==> config.mk <==
export PLATFORM = asap7
export DESIGN_NAME = nibble_serial_adder
export DESIGN_NICKNAME = d
export VERILOG_FILES = /design/src/rtl/nibble_serial_adder_pkg.sv /design/src/rtl/nibble_serial_adder_csa.sv /design/src/rtl/nibble_serial_adder.sv
export SDC_FILE = /design/constraint.sdc
export NUM_CORES = 1
export LEC_CHECK = 0
export ABC_AREA = 1
export CORE_ASPECT_RATIO = 1.4
export CORE_MARGIN = 1.5
export CORE_UTILIZATION = 25
export CORNER = BC
export CTS_CLUSTER_DIAMETER = 40
export DETAILED_ROUTE_END_ITERATION = 12
export DONT_BUFFER_PORTS = 1
export GPL_ROUTABILITY_DRIVEN = 0
export GPL_TIMING_DRIVEN = 0
export PLACE_DENSITY_LB_ADDON = 0.12
export RECOVER_POWER = 50
export SKIP_CTS_REPAIR_TIMING = 1
export SLEW_MARGIN = 20
export SYNTH_ARGS = -nofsm -noshare
export SYNTH_HDL_FRONTEND = slang
export SYNTH_SLANG_ARGS = --single-unit
==> constraint.sdc <==
# times in ps, capacitances in fF
create_clock -name clk -period 580 [get_ports clk]
set_clock_uncertainty 20 [all_clocks]
set_input_delay 58 -clock clk [delete_from_list [all_inputs] [get_ports clk]]
set_output_delay 58 -clock clk [all_outputs]
set_load 2 [all_outputs]
==> src/rtl/nibble_serial_adder_pkg.sv <==
// Shared definitions for the nibble-serial adder: slice width, FSM states
// and the counter-width helper.
package nibble_serial_adder_pkg;

    localparam int unsigned NIBBLE_W = 4;

    typedef enum logic {
        ST_IDLE = 1'b0,
        ST_RUN  = 1'b1
    } state_t;

    // Width needed to count 0..v-1; never returns less than 1.
    function automatic int unsigned clog2(input int unsigned v);
        int unsigned r;
        r = 0;
        for (int unsigned i = 0; i < 32; i++) begin
            if ((32'd1 << i) < v) r = i + 1;
        end
        return (r == 0) ? 1 : r;
    endfunction

endpackage

==> src/rtl/nibble_serial_adder_csa.sv <==
// 4-bit carry-select adder slice: low half ripples, high half is
// precomputed for both carries and selected by the low-half carry.
module carry_select_adder (
    input  logic [3:0] a,
    input  logic [3:0] b,
    input  logic       cin,
    output logic [3:0] sum,
    output logic       cout
);

    logic [2:0] lo;
    logic [2:0] hi0;
    logic [2:0] hi1;

    always_comb begin
        lo  = {1'b0, a[1:0]} + {1'b0, b[1:0]} + {2'b00, cin};
        hi0 = {1'b0, a[3:2]} + {1'b0, b[3:2]};
        hi1 = {1'b0, a[3:2]} + {1'b0, b[3:2]} + 3'd1;
        if (lo[2]) begin
            sum  = {hi1[1:0], lo[1:0]};
            cout = hi1[2];
        end else begin
            sum  = {hi0[1:0], lo[1:0]};
            cout = hi0[2];
        end
    end

endmodule

==> src/rtl/nibble_serial_adder.sv <==
// Multi-cycle WIDTH-bit adder reusing one 4-bit carry_select_adder,
// one nibble per clock, LSB first, behind a start/busy/done handshake.
module nibble_serial_adder
    import nibble_serial_adder_pkg::*;
#(
    parameter int unsigned WIDTH = 16
) (
    input  logic             clk,
    input  logic             rst,
    input  logic             start,
    input  logic [WIDTH-1:0] a,
    input  logic [WIDTH-1:0] b,
    input  logic             cin,
    output logic             busy,
    output logic             done,
    output logic [WIDTH-1:0] sum,
    output logic             cout
);

    localparam int unsigned NIBBLES = WIDTH / NIBBLE_W;
    localparam int unsigned CW      = clog2(NIBBLES);
    localparam logic [CW-1:0] LAST  = CW'(NIBBLES - 1);

    state_t             state, state_n;
    logic [CW-1:0]      cnt;
    logic               carry;
    logic [WIDTH-1:0]   a_r, b_r;
    logic [WIDTH-1:0]   acc, acc_n;
    logic [NIBBLE_W-1:0] an, bn, sn;
    logic               nc;
    logic               accept, last_step;

    carry_select_adder u_csa (
        .a    (an),
        .b    (bn),
        .cin  (carry),
        .sum  (sn),
        .cout (nc)
    );

    // Operand nibble select and partial-result merge for the current count.
    always_comb begin
        an    = '0;
        bn    = '0;
        acc_n = acc;
        for (int unsigned i = 0; i < NIBBLES; i++) begin
            if (32'(cnt) == i) begin
                an                     = a_r[i*NIBBLE_W +: NIBBLE_W];
                bn                     = b_r[i*NIBBLE_W +: NIBBLE_W];
                acc_n[i*NIBBLE_W +: NIBBLE_W] = sn;
            end
        end
    end

    always_ff @(posedge clk) begin
        if (rst) state <= ST_IDLE;
        else     state <= state_n;
    end

    always_comb begin
        state_n   = state;
        accept    = 1'b0;
        last_step = 1'b0;
        case (state)
            ST_IDLE: begin
                if (start) begin
                    state_n = ST_RUN;
                    accept  = 1'b1;
                end
            end
            ST_RUN: begin
                if (cnt == LAST) begin
                    state_n   = ST_IDLE;
                    last_step = 1'b1;
                end
            end
            default: state_n = ST_IDLE;
        endcase
    end

    assign busy = (state == ST_RUN);

    always_ff @(posedge clk) begin
        if (rst) begin
            cnt   <= '0;
            carry <= 1'b0;
            a_r   <= '0;
            b_r   <= '0;
            acc   <= '0;
            sum   <= '0;
            cout  <= 1'b0;
            done  <= 1'b0;
        end else begin
            done <= last_step;
            if (accept) begin
                a_r   <= a;
                b_r   <= b;
                carry <= cin;
                cnt   <= '0;
                acc   <= '0;
            end else if (state == ST_RUN) begin
                acc   <= acc_n;
                carry <= nc;
                if (last_step) begin
                    cnt  <= '0;
                    sum  <= acc_n;
                    cout <= nc;
                end else begin
                    cnt <= cnt + 1'b1;
                end
            end
        end
    end

endmodule

==> asap7_excerpts/config.mk <==
# Excerpt of asap7/config.mk
# The design's config.mk overrides what is set with ?=.
export DONT_USE_CELLS          = *x1p*_ASAP7* *xp*_ASAP7*
export DONT_USE_CELLS          += SDF* ICG*
export MIN_ROUTING_LAYER       ?= M2
export MIN_CLK_ROUTING_LAYER   ?= M4
export MAX_ROUTING_LAYER       ?= M7
==> asap7_excerpts/tech.lef <==
# Excerpt of asap7/lef/asap7_tech_1x_201209.lef
LAYER M1
  TYPE ROUTING ;
  DIRECTION VERTICAL ;
  PITCH 0.036 ;
  WIDTH 0.018 ;
END M1
LAYER M2
  TYPE ROUTING ;
  DIRECTION HORIZONTAL ;
  WIDTH 0.018 ;
  PITCH 0.045 0.036 ;
END M2
LAYER M3
  TYPE ROUTING ;
  DIRECTION VERTICAL ;
  PITCH 0.036 ;
  WIDTH 0.018 ;
END M3
LAYER M4
  TYPE ROUTING ;
  DIRECTION HORIZONTAL ;
  PITCH 0.048 ;
  WIDTH 0.024 ;
END M4
LAYER M5
  TYPE ROUTING ;
  DIRECTION VERTICAL ;
  PITCH 0.048 ;
  WIDTH 0.024 ;
END M5
LAYER M6
  TYPE ROUTING ;
  DIRECTION HORIZONTAL ;
  PITCH 0.064 ;
  WIDTH 0.032 ;
END M6
LAYER M7
  TYPE ROUTING ;
  DIRECTION VERTICAL ;
  PITCH 0.064 ;
  WIDTH 0.032 ;
  TYPE ROUTING ;
  DIRECTION VERTICAL ;
END M7
# Excerpt of asap7/lef/asap7sc7p5t_28_R_1x_220121a.lef
SITE asap7sc7p5t
  CLASS CORE ;
  SIZE 0.054 BY 0.270 ;
END asap7sc7p5t
==> asap7_excerpts/setRC.tcl <==
# Excerpt of asap7/setRC.tcl
# Resistance in kohm and capacitance in fF, per um of wire. Final timing uses extracted values instead.
set_layer_rc -layer M2 -resistance 4.62311E-02 -capacitance 1.84542E-01
set_layer_rc -layer M3 -resistance 3.63251E-02 -capacitance 1.53955E-01
set_layer_rc -layer M4 -resistance 2.03083E-02 -capacitance 1.89434E-01
set_layer_rc -layer M5 -resistance 1.93005E-02 -capacitance 1.71593E-01
set_layer_rc -layer M6 -resistance 1.18619E-02 -capacitance 1.76146E-01
set_layer_rc -layer M7 -resistance 1.25311E-02 -capacitance 1.47030E-01
set_wire_rc -signal -resistance 3.23151E-02 -capacitance 1.73323E-01
set_wire_rc -clock -resistance 5.13971E-02 -capacitance 1.44549E-01
==> asap7_excerpts/cells.lib <==
/* An excerpt, not the whole library; the values are those that the flow read. It holds, for a
   selection of cell families, the type with the most total area after synthesis of run 1. It also
   covers part of the worst setup path after layout of run 1. Delay tables are given for some arcs
   of that path. Of an arc's conditions, only those that set its delay on the path are kept. The
   other tables are samples, cut to their first index points. Units and nominal conditions, the same
   in each file, are given once. Everything else is left out. */
/* asap7/lib/NLDM/asap7sc7p5t_INVBUF_RVT_FF_nldm_220122.lib.gz */
library (asap7sc7p5t_INVBUF_RVT_FF_nldm_211120) {
  delay_model : table_lookup;
  capacitive_load_unit (1,ff);
  leakage_power_unit : "1pW";
  time_unit : "1ps";
  voltage_unit : "1V";
  nom_temperature : 0;
  nom_voltage : 0.77;
  operating_conditions (PVT_0P77V_0C) {
    process : 1;
    temperature : 0;
    voltage : 0.77;
  }
  lu_table_template (delay_template_7x7_x1) {
    variable_1 : input_net_transition;
    variable_2 : total_output_net_capacitance;
  }
  cell (INVx1_ASAP7_75t_R) {
    area : 0.04374;
    pin (Y) {
      direction : output;
      function : "!A";
      timing () {
        related_pin : "A";
        timing_sense : negative_unate;
        timing_type : combinational;
        cell_fall (delay_template_7x7_x1) {
          index_1 ("5, 10, 20, 40, 80, 160, 320");
          index_2 ("0.72, 1.44, 2.88, 5.76, 11.52, 23.04, 46.08");
          values ( \
            "4.69356, 6.37879, 9.72935, 16.3992, 29.7051, 56.2699, 109.458", \
            "5.91043, 7.93671, 11.3697, 17.9746, 31.2557, 57.8164, 110.967", \
            "7.4414, 10.1602, 14.3589, 21.2492, 34.4354, 61.0358, 114.182", \
            "9.35102, 13.0167, 18.6943, 27.2499, 40.9069, 67.4718, 120.526", \
            "11.6061, 16.525, 24.021, 35.6269, 53.035, 80.1167, 133.667", \
            "14.0438, 20.6049, 30.6629, 45.8437, 69.4384, 104.651, 159.314", \
            "15.9662, 24.7547, 38.2493, 58.9832, 90.5531, 137.12, 207.424" \
          );
        }
      }
    }
    pin (A) {
      direction : input;
      capacitance : 0.683716;
      rise_capacitance : 0.683678;
      fall_capacitance : 0.683716;
    }
  }
}
/* asap7/lib/NLDM/asap7sc7p5t_OA_RVT_FF_nldm_211120.lib.gz */
library (asap7sc7p5t_OA_RVT_FF_nldm_211120) {
  lu_table_template (delay_template_7x7_x1) {
    variable_1 : input_net_transition;
    variable_2 : total_output_net_capacitance;
  }
  power_lut_template (power_template_7x7_x1) {
    variable_1 : input_transition_time;
    variable_2 : total_output_net_capacitance;
  }
  cell (OA211x2_ASAP7_75t_R) {
    area : 0.11664;
    leakage_power () {
      value : 109.87;
    }
    pin (Y) {
      direction : output;
      function : "(A1 * B * C) + (A2 * B * C)";
      internal_power () {
        related_pin : "C";
        when : "(!A1 * A2 * B)";
        rise_power (power_template_7x7_x1) {
          index_1 ("5, 10");
          index_2 ("1.44, 2.88, 5.76");
          values ( \
            "0.241871, 0.248194, 0.257926", \
            "0.239628, 0.245737, 0.255553" \
          );
        }
      }
    }
    pin (A1) {
      direction : input;
      capacitance : 0.541166;
      rise_capacitance : 0.536639;
      fall_capacitance : 0.541166;
    }
    pin (A2) {
      direction : input;
      capacitance : 0.570419;
      rise_capacitance : 0.570067;
      fall_capacitance : 0.570419;
    }
    pin (B) {
      direction : input;
      capacitance : 0.437017;
      rise_capacitance : 0.437017;
      fall_capacitance : 0.430291;
    }
    pin (C) {
      direction : input;
      capacitance : 0.447261;
      rise_capacitance : 0.447261;
      fall_capacitance : 0.439142;
    }
  }
  cell (OA22x2_ASAP7_75t_R) {
    area : 0.1458;
    pin (Y) {
      direction : output;
      function : "(A1 * B1) + (A1 * B2) + (A2 * B1) + (A2 * B2)";
      timing () {
        related_pin : "B1";
        timing_sense : positive_unate;
        timing_type : combinational;
        when : "(A1 * A2 * !B2)";
        cell_fall (delay_template_7x7_x1) {
          index_1 ("5, 10, 20, 40, 80, 160, 320");
          index_2 ("1.44, 2.88, 5.76, 11.52, 23.04, 46.08, 92.16");
          values ( \
            "18.8804, 21.3939, 25.5482, 32.7904, 46.4144, 73.1967, 126.572", \
            "20.0223, 22.5386, 26.6969, 33.966, 47.592, 74.3747, 127.757", \
            "22.3769, 24.8718, 28.9716, 36.2842, 49.9184, 76.6765, 129.967", \
            "26.3555, 28.9164, 33.1146, 40.4183, 54.0448, 80.8338, 134.186", \
            "32.3493, 35.0336, 39.3669, 46.7857, 60.4841, 87.2826, 140.656", \
            "41.324, 44.2282, 48.7826, 56.3428, 70.1636, 97.0043, 150.449", \
            "54.9856, 58.2152, 63.1292, 71.1105, 85.1567, 112.071, 165.449" \
          );
        }
      }
    }
    pin (A1) {
      direction : input;
      capacitance : 0.610814;
      rise_capacitance : 0.603169;
      fall_capacitance : 0.610814;
    }
    pin (A2) {
      direction : input;
      capacitance : 0.649591;
      rise_capacitance : 0.649288;
      fall_capacitance : 0.649591;
    }
    pin (B1) {
      direction : input;
      capacitance : 0.563203;
      rise_capacitance : 0.563203;
      fall_capacitance : 0.562858;
    }
    pin (B2) {
      direction : input;
      capacitance : 0.618206;
      rise_capacitance : 0.618206;
      fall_capacitance : 0.611621;
    }
  }
}
/* asap7/lib/NLDM/asap7sc7p5t_SIMPLE_RVT_FF_nldm_211120.lib.gz */
library (asap7sc7p5t_SIMPLE_RVT_FF_nldm_250407) {
  lu_table_template (delay_template_7x7) {
    variable_1 : input_net_transition;
    variable_2 : total_output_net_capacitance;
  }
  cell (AND2x2_ASAP7_75t_R) {
    area : 0.08748;
    pin (Y) {
      direction : output;
      function : "(A * B)";
      timing () {
        related_pin : "B";
        timing_sense : positive_unate;
        timing_type : combinational;
        cell_rise (delay_template_7x7) {
          index_1 ("5, 10, 20, 40, 80, 160, 320");
          index_2 ("1.44, 2.88, 5.76, 11.52, 23.04, 46.08, 92.16");
          values ( \
            "14.5526, 17.064, 21.3821, 29.3052, 44.6323, 75.0805, 135.871", \
            "16.0074, 18.5079, 22.8394, 30.7643, 46.0984, 76.553, 137.348", \
            "18.674, 21.1732, 25.5252, 33.439, 48.7714, 79.2408, 140.036", \
            "22.2, 24.7497, 29.1523, 37.1895, 52.5519, 83.0027, 143.811", \
            "26.787, 29.3834, 33.8191, 41.8233, 57.2419, 87.7866, 148.593", \
            "32.2677, 35.0826, 39.6322, 47.6557, 62.9111, 93.4601, 154.605", \
            "38.3376, 41.5458, 46.4652, 54.6509, 69.957, 100.328, 161.188" \
          );
        }
      }
    }
    pin (A) {
      direction : input;
      capacitance : 0.565527;
      rise_capacitance : 0.565527;
      fall_capacitance : 0.554236;
    }
    pin (B) {
      direction : input;
      capacitance : 0.577011;
      rise_capacitance : 0.576139;
      fall_capacitance : 0.577011;
    }
  }
  cell (NAND2x1_ASAP7_75t_R) {
    area : 0.08748;
    cell_leakage_power : 73.0228;
    leakage_power () {
      value : 73.0228;
    }
    pin (Y) {
      direction : output;
      function : "(!A) + (!B)";
    }
    pin (A) {
      direction : input;
      capacitance : 1.07898;
      rise_capacitance : 1.07898;
      fall_capacitance : 1.04531;
    }
    pin (B) {
      direction : input;
      capacitance : 1.08055;
      rise_capacitance : 1.07894;
      fall_capacitance : 1.08055;
    }
  }
}
/* asap7/lib/NLDM/asap7sc7p5t_SEQ_RVT_FF_nldm_220123.lib */
library (asap7sc7p5t_SEQ_RVT_FF_nldm_220123) {
  power_lut_template (passive_power_template_7x1) {
    variable_1 : input_transition_time;
  }
  cell (DFFHQNx1_ASAP7_75t_R) {
    area : 0.2916;
    leakage_power () {
      value : 150.698;
    }
    pin (QN) {
      direction : output;
      function : "IQN";
    }
    pin (CLK) {
      direction : input;
      capacitance : 0.52201;
      rise_capacitance : 0.517449;
      fall_capacitance : 0.52201;
      internal_power () {
        when : "(!D * !QN)";
        fall_power (passive_power_template_7x1) {
          index_1 ("5, 10, 20");
          values ( \
            "0.729938, 0.724046, 0.718802" \
          );
        }
      }
    }
    pin (D) {
      direction : input;
      capacitance : 0.62135;
      rise_capacitance : 0.62135;
      fall_capacitance : 0.619256;
    }
    ff (IQN,IQNN) {
      clocked_on : "CLK";
      next_state : "!D";
    }
  }
}
== Use of the excerpt's cells after synthesis of run 1 ==
Cells by type
  DFFHQNx1: number 66, total area 19.246 um2
  OA211x2: number 29, total area 3.383 um2
  NAND2x1: number 38, total area 3.324 um2
  INVx1: number 47, total area 2.056 um2
  AND2x2: number 6, total area 0.525 um2
  OA22x2: number 2, total area 0.292 um2
  other types (21): number 142, total area 15.367 um2
  all cells: number 330, total area 44.192 um2

== Worst setup path after layout of run 1, arc by arc ==
Loads are pin plus wire capacitance. Wire resistance can move a delay away from a plain table lookup.
Launch
  path type: reg2reg
  launch clock arrival: 45.9 ps
Arcs
  DFFHQNx1: arc CLK to QN, edges rise to rise, wire delay to the input 0.0 ps, input transition 14.9 ps, load 1.43 fF, cell delay 39.8 ps, output arrival 85.7 ps
  BUFx6f: arc A to Y, edges rise to rise, wire delay to the input 0.1 ps, input transition 17.2 ps, load 12.29 fF, cell delay 18.3 ps, output arrival 104.2 ps
  AND2x2: arc B to Y, edges rise to rise, wire delay to the input 2.6 ps, input transition 18.7 ps, load 3.17 fF, cell delay 21.1 ps, output arrival 127.8 ps
  BUFx2: arc A to Y, edges rise to rise, wire delay to the input 0.3 ps, input transition 14.0 ps, load 9.58 fF, cell delay 26.2 ps, output arrival 154.4 ps
  INVx1: arc A to Y, edges rise to fall, wire delay to the input 0.5 ps, input transition 33.3 ps, load 6.37 fF, cell delay 26.2 ps, output arrival 181.1 ps
  OA22x2: arc B1 to Y, edges fall to fall, wire delay to the input 1.0 ps, input transition 38.5 ps, load 0.56 fF, cell delay 24.5 ps, output arrival 206.6 ps
  OA211x2: arc B to Y, edges fall to fall, wire delay to the input 0.0 ps, input transition 7.0 ps, load 1.34 fF, cell delay 26.0 ps, output arrival 232.6 ps
  AOI21x1: arc B to Y, edges fall to rise, wire delay to the input 0.1 ps, input transition 11.8 ps, load 2.29 fF, cell delay 13.6 ps, output arrival 246.3 ps
  FAx1: arc CI to SN, edges rise to fall, wire delay to the input 0.4 ps, input transition 21.7 ps, load 3.49 fF, cell delay 65.4 ps, output arrival 312.1 ps
  INVx1: arc A to Y, edges fall to rise, wire delay to the input 0.3 ps, input transition 72.2 ps, load 1.28 fF, cell delay 18.6 ps, output arrival 331.0 ps
  AOI21x1: arc B to Y, edges rise to fall, wire delay to the input 0.1 ps, input transition 22.6 ps, load 4.68 fF, cell delay 17.5 ps, output arrival 348.5 ps
  OAI21x1: arc A1 to Y, edges fall to rise, wire delay to the input 0.6 ps, input transition 31.7 ps, load 1.70 fF, cell delay 17.2 ps, output arrival 366.2 ps
  NAND2x1: arc B to Y, edges rise to fall, wire delay to the input 0.2 ps, input transition 20.9 ps, load 2.50 fF, cell delay 12.8 ps, output arrival 379.3 ps
  AOI21x1: arc A2 to Y, edges fall to rise, wire delay to the input 0.2 ps, input transition 17.3 ps, load 0.74 fF, cell delay 10.2 ps, output arrival 389.7 ps
At the end point
  arrival time: 389.7 ps
  required time: 595.6 ps
  path slack: 205.8 ps

==> results.ini, run 1 <==
[synthesis]
synth.most_common_cell=DFFHQNx1
yosysTopAreaCellShare_pct=43.55
ys_async_sr_fraction_pct=0
yosysSeqAreaShare_pct=43.55
synth_seq_cells=66
yosys.area_share.simple_pct=13.96
synth_comb_area_leader=compound AO/OA/AOI/OAI gates
synth_fa_ha_area_share_pct=1.386
synth_compound_area_share_pct=30.55
syn_inst=330
synth.cell_area_um2=44.19
synth-xor-area-share_pct=1.881
synthTopCellsByCount=66 x DFFHQNx1, 47 x INVx1, 38 x NAND2x1
synth_cell_types=27
ys_top_cells_by_area=DFFHQNx1 44%, OA211x2 7.7%, NAND2x1 7.5%
yosysWarnings=1
avgSynthCellArea_um2=0.1339
synth_top_area_cell=DFFHQNx1
synth_top_flop_cell=DFFHQNx1
synth_fp_nets=369

[sta]
max_freq_mhz=2673
setup-tns-final_ps=0
slew_headroom_pct=70.08
rsz0062_at_grt=no
tightest_slew_ps=95.73
hold_violations=0
fin_crit_sh_pct=64.51
setup_viol=0
setup_ws_ps=205.8
slew_viol_final=0
fin_crit_ps=374.2

[floorplanning]
design.portCount=55
initial_utilization_pct=25.69
core.rowCount=57
core_um2=172.0
die_area_um2=266.6
die_x_um=14.24
die_h_um=18.73

[global_route]
grtUsageTotal_pct=5.019
grt_overflow=0
grt_max_degree=11
m2_usage_pct=9.638
grt_pass1_vias=2720
use_m3_pct=9.729
busiest_layer=M3
grt_first_pass_wirelength_mm=1.554
use_m4_pct=2.410

[setup_path]
required_ps=596
reg2reg_depth=13
crit_fanout=10
crit_arrival_ps=390
startpoint_type=register
critPathCaptureType=register
worstSetupPathType=register to register

[power]
power_frac_seq_pct=48.4
leakagePower_nw=29.87
p_switching_uw=108.5
clockPowerShare_pct=32.2
p_per_area_nw_per_um2=7553
power_uw=389.8
switching_share_pct=27.84
power_frac_comb_pct=19.4
irDropWorstVdd_mv=1.973
p_int_uw=281.3

[cts]
path_clk_slew_ps=15
cts-root-buf=BUFx4
cts_max_level=3
clk_path_buf_depth=2
cts_made_buffers=9
clk_latency_ps=47
clock-sinks=66
cts_tree=built

[placed_design]
dp_slack_ps=202.8
hpwl_um=810.5
place_area_um2=47.52
io_buffers=0

[finish]
fin_nets=414
area_growth_pct=16.79
fillCellCount=845
drive_gt1_share_pct=36.58
antenna_cells=0
design_area_um2=51.61

[drt]
drc=0
vias=2908
dr.pass1.iters=4
final_antenna_net_count=0
routedWlPerCell_um=2.150
drtIter0Drc=58
viasPerCell=5.887
routed_wl_mm=1.062

[hold_path]
min_path_type=input port to register
hold_depth=2

[run]
cap_violations=0

[status]
status=complete, no violations

==> cell families after synthesis <==
family,count (synthesis)
AND/OR/NAND/NOR,69
buffers and inverters,68
adder cells (fa/ha/maj),3
XOR/XNOR,5
AO/OA/AOI/OAI,119
flip-flops,66
==> sequential cells by signal, summed over array words and instances, names as in the netlist <==
name	flops
a_r	16
acc	12
b_r	16
busy	1
carry	1
cnt	2
cout	1
done	1
sum	16
==> routing by layer <==
| layer | share of wire [%] | wire length [um] |
|---|---|---|
| M2 | 39 | 412 |
| M3 | 50 | 532 |
| M4 | 6.5 | 69 |
| M5 | 4.4 | 47 |
| M6 | 0 | 0 |
| M7 | 0 | 0 |
==> metrics by stage <==
step / util [%] / hold WS [ps] / instances
after CTS: 28.60 / -9.690 / 460
after global placement: 27.62 / 16.09 / 444
after detailed placement: 27.62 / 16.60 / 444
after global routing: 30.00 / 0.9852 / 494
final: 30.00 / 5.092 / 494
after floorplan: - / 15.01 / 330
==> final timing paths <==
check	startpoint	endpoint	slack, ps
setup reg to reg	cnt[0]$_SDFFE_PP0P_	acc[3]$_SDFFE_PP0P_	206
hold reg to reg	sum[10]$_SDFFE_PP0P_	sum[10]$_SDFFE_PP0P_	17
hold / removal	a[7]	a_r[7]$_SDFFE_PP0P_	5
setup / recovery	cnt[0]$_SDFFE_PP0P_	acc[3]$_SDFFE_PP0P_	206
==> layout make-up <==
| class | instances | area (um2) | area share (%) |
|---|---|---|---|
| plain buffers | 19 | 1.531 | 2.966 |
| clock buffers | 15 | 1.604 | 3.107 |
| clock inverters | 1 | 0.07290 | 0.1412 |
| inverters | 49 | 2.304 | 4.463 |
| multi-input cells | 196 | 21.05 | 40.79 |
| flip-flops and latches | 66 | 19.25 | 37.29 |
| well taps | 114 | 3.324 | 6.441 |
| repair buffers | 34 | 2.479 | 4.802 |
==> placed cells by master (no fill, tap or decap), types with 7 or more instances in the layout <==
cell      Yosys  routed
NAND2x1      38      39
INVx1        47      47
AO21x1       18      18
NOR2x1       21      21
DFFHQNx1     66      66
AOI21x1      19      19
BUFx2        17      54
OA211x2      29      29
BUFx4         0       9
OA21x2       27      27
AO22x1        7       7
OAI22x1       7       7
==> power groups by stage <==
stage / Sequential [mW] / Combinational (mW) / Clock, mW
5_1_grt: 0.189 / 0.0799 / 0.134
3_5_place_dp: 0.194 / 0.0714 / 0
6_report: 0.189 / 0.0757 / 0.125
4_1_cts: 0.189 / 0.0716 / 0.129
2_1_floorplan: 0.194 / 0.0631 / 0
3_3_place_gp: 0.195 / 0.0713 / 0
==> worst max-delay path, stage by stage (launching register included) <==
cell and delay (ps):
DFFHQNx1 40, BUFx6f 18, AND2x2 21, BUFx2 26, INVx1 26, OA22x2 24
OA211x2 26, AOI21x1 14, FAx1 65, INVx1 19, AOI21x1 17, OAI21x1 17
NAND2x1 13, AOI21x1 10
Note: power is estimated with default switching activity, not from simulation.
==> run 2: changes to the inputs <==
clock period = 316 ps   (was 580 ps; I/O delays follow)
==> run 2 against run 1 <==
  * Clock-buffer cell count shrank 1
  * Design area grew 12%
  * Critical path depth grew 2
  * Largest power group unchanged
  * First-iteration DRC count shrank 10%
  * The run now ends with negative hold slack unresolved
  * Non-clock buffer count grew 79
  * Sequential cell count is the same
  * Die area is the same
  * Setup slack lost 200 ps
  * Global-route usage is essentially flat
  * Via count grew 12%
==> results.ini, run 2 (same netlist as run 1, synthesis figures left out) <==
[setup_path]
ff2ff_setup_slack_ps=10
critPathCaptureType=register
reg2reg_depth=15
worstSetupPathType=register to register
critPathSlowestCell=DFFHQNx1
crit_fanout=10
timing.critical_path.buf_inv=6
cpPeakStageDelay_ps=40
crit-reg2reg-launch=cnt[0]$_SDFFE_PP0P_
worstReg2RegEnd=acc[7]$_SDFFE_PP0P_
required_ps=339
startpoint_type=register
crit_arrival_ps=330
path_delay_family=buffers and inverters
crit_chain=BUFx6f, BUFx6f, INVx8, NAND2x2, OAI22x1, AO221x1, FAx1, INVx1, FAx1, BUFx3, INVx1, AOI21x1, OAI21x1, NAND2x1, AOI21x1

[drt]
viasPerCell=5.680
wl_m3_um=584
dr.pass1.iters=2
routedWlPerCell_um=1.955
m4_length_um=59
m2_length_um=417
final_antenna_net_count=0
drtIter0Drc=52
routed_wl_mm=1.118
vias=3249
drc=0

[sta]
tightest_slew_ps=94.38
setup_ws_ps=9.745
max_freq_mhz=3265
holdWs_ps=-3.646
hold_violations=14
fin_crit_sh_pct=96.92
fin_crit_ps=306.3
slew_headroom_pct=70.51
setup_viol=0
slew_viol_final=0

[floorplanning]
design.portCount=55
die_area_um2=266.6
initial_utilization_pct=25.69
core_um2=172.0
die_x_um=14.24
core.rowCount=57
die_h_um=18.73

[finish]
fin_nets=493
fillCellCount=880
regArea_um2=19.25
final_cells=572
final_common_cell=BUFx2
antenna_cells=0
drive_gt1_share_pct=48.47
top_regs=a_r (16), b_r (16), sum (16)
layout_common_cells=117 x BUFx2, 66 x DFFHQNx1, 45 x INVx1, 38 x NAND2x1, 29 x OA211x2
area_growth_pct=31.38
multi_input_area_um2=21.36

[placed_design]
io_buffers=0
dp_slack_ps=-28.25
hpwl_um=810.4
place_inst=444

[global_route]
grt_pass1_vias=2692
grt_first_pass_wirelength_mm=1.539
grt_overflow=0
grtUsageTotal_pct=5.008
grt_max_degree=11

[cts]
clock-sinks=66
path_clk_slew_ps=17
clk_path_buf_depth=2
cts-root-buf=BUFx4
cts_tree=built
clk_latency_ps=46
cts_max_level=3
cts_made_buffers=9

[hold_path]
hold_depth=3
min_to=b_r[1]$_SDFFE_PP0P_
min_path_type=input port to register
worstHoldStart=b[1]

[status]
violations=negative hold slack
status=finished with violations

[power]
irDropWorstVdd_mv=3.535
leakagePower_nw=35.05
p_per_area_nw_per_um2=12990
power_uw=754.2

[run]
cap_violations=0

[run 2: final cells by class]
type | instances | share of cell area (%)
Sequential cell | 66 | 33.15
Clock buffer | 14 | 2.712
Multi-Input combinational cell | 196 | 36.79
Clock inverter | 1 | 0.1256
Timing Repair Buffer | 113 | 14.59
Buffer | 19 | 2.838
Inverter | 49 | 4.068
Tap cell | 114 | 5.726
[run 2: worst register-to-register path, stage delays in order (launching register included)]
cell      delay, ps
DFFHQNx1         40
BUFx6f           16
BUFx6f           16
INVx8             6
NAND2x2          21
OAI22x1          13
AO221x1          28
FAx1             18
INVx1            12
FAx1             17
BUFx3            21
INVx1            17
AOI21x1          21
OAI21x1          12
NAND2x1          15
AOI21x1           8
[run 2: metal layers]
metal  vias to the layer above  GRT usage [%]  part of all wire, %
M7                           -              0                    0
M6                           0              0                    0
M5                           0          2.947                  5.0
M4                          44          2.410                  5.3
M3                         106          9.853                   52
M2                        1760          9.413                   37
M1                        1339              -                    -
[run 2: worst max-delay path by stage]
stage,startpoint,slack [ps],to,depth (start not counted)
after floorplan,cnt[0]$_SDFFE_PP0P_,0.9,sum[11]$_SDFFE_PP0P_,13
after global placement,cnt[0]$_SDFFE_PP0P_,-26,sum[7]$_SDFFE_PP0P_,13
after detailed placement,cnt[0]$_SDFFE_PP0P_,-28,sum[7]$_SDFFE_PP0P_,13
after CTS,cnt[0]$_SDFFE_PP0P_,-29,acc[7]$_SDFFE_PP0P_,13
after global routing,cnt[0]$_SDFFE_PP0P_,-0.4,acc[7]$_SDFFE_PP0P_,15
final,cnt[0]$_SDFFE_PP0P_,10,acc[7]$_SDFFE_PP0P_,15
[run 2: report_power, final]
part           leakage [nW]  internal [mW]  switching (mW)
combinational          23.1         0.0893          0.0863
sequential             10.7          0.335          0.0110
clock                  1.27          0.117           0.115
[run 2: metrics by stage]
step,setup TNS [ps],cell area [um2],util (%),hold WS (ps)
after global routing,-0.4495,58.06,33.75,-7.850
after detailed placement,-356.8,47.75,27.76,16.28
after CTS,-303.5,49.40,28.71,-36.66
after global placement,-356.0,47.75,27.76,16.27
final,0,58.06,33.75,-3.646
after floorplan,0,44.43,-,15.01
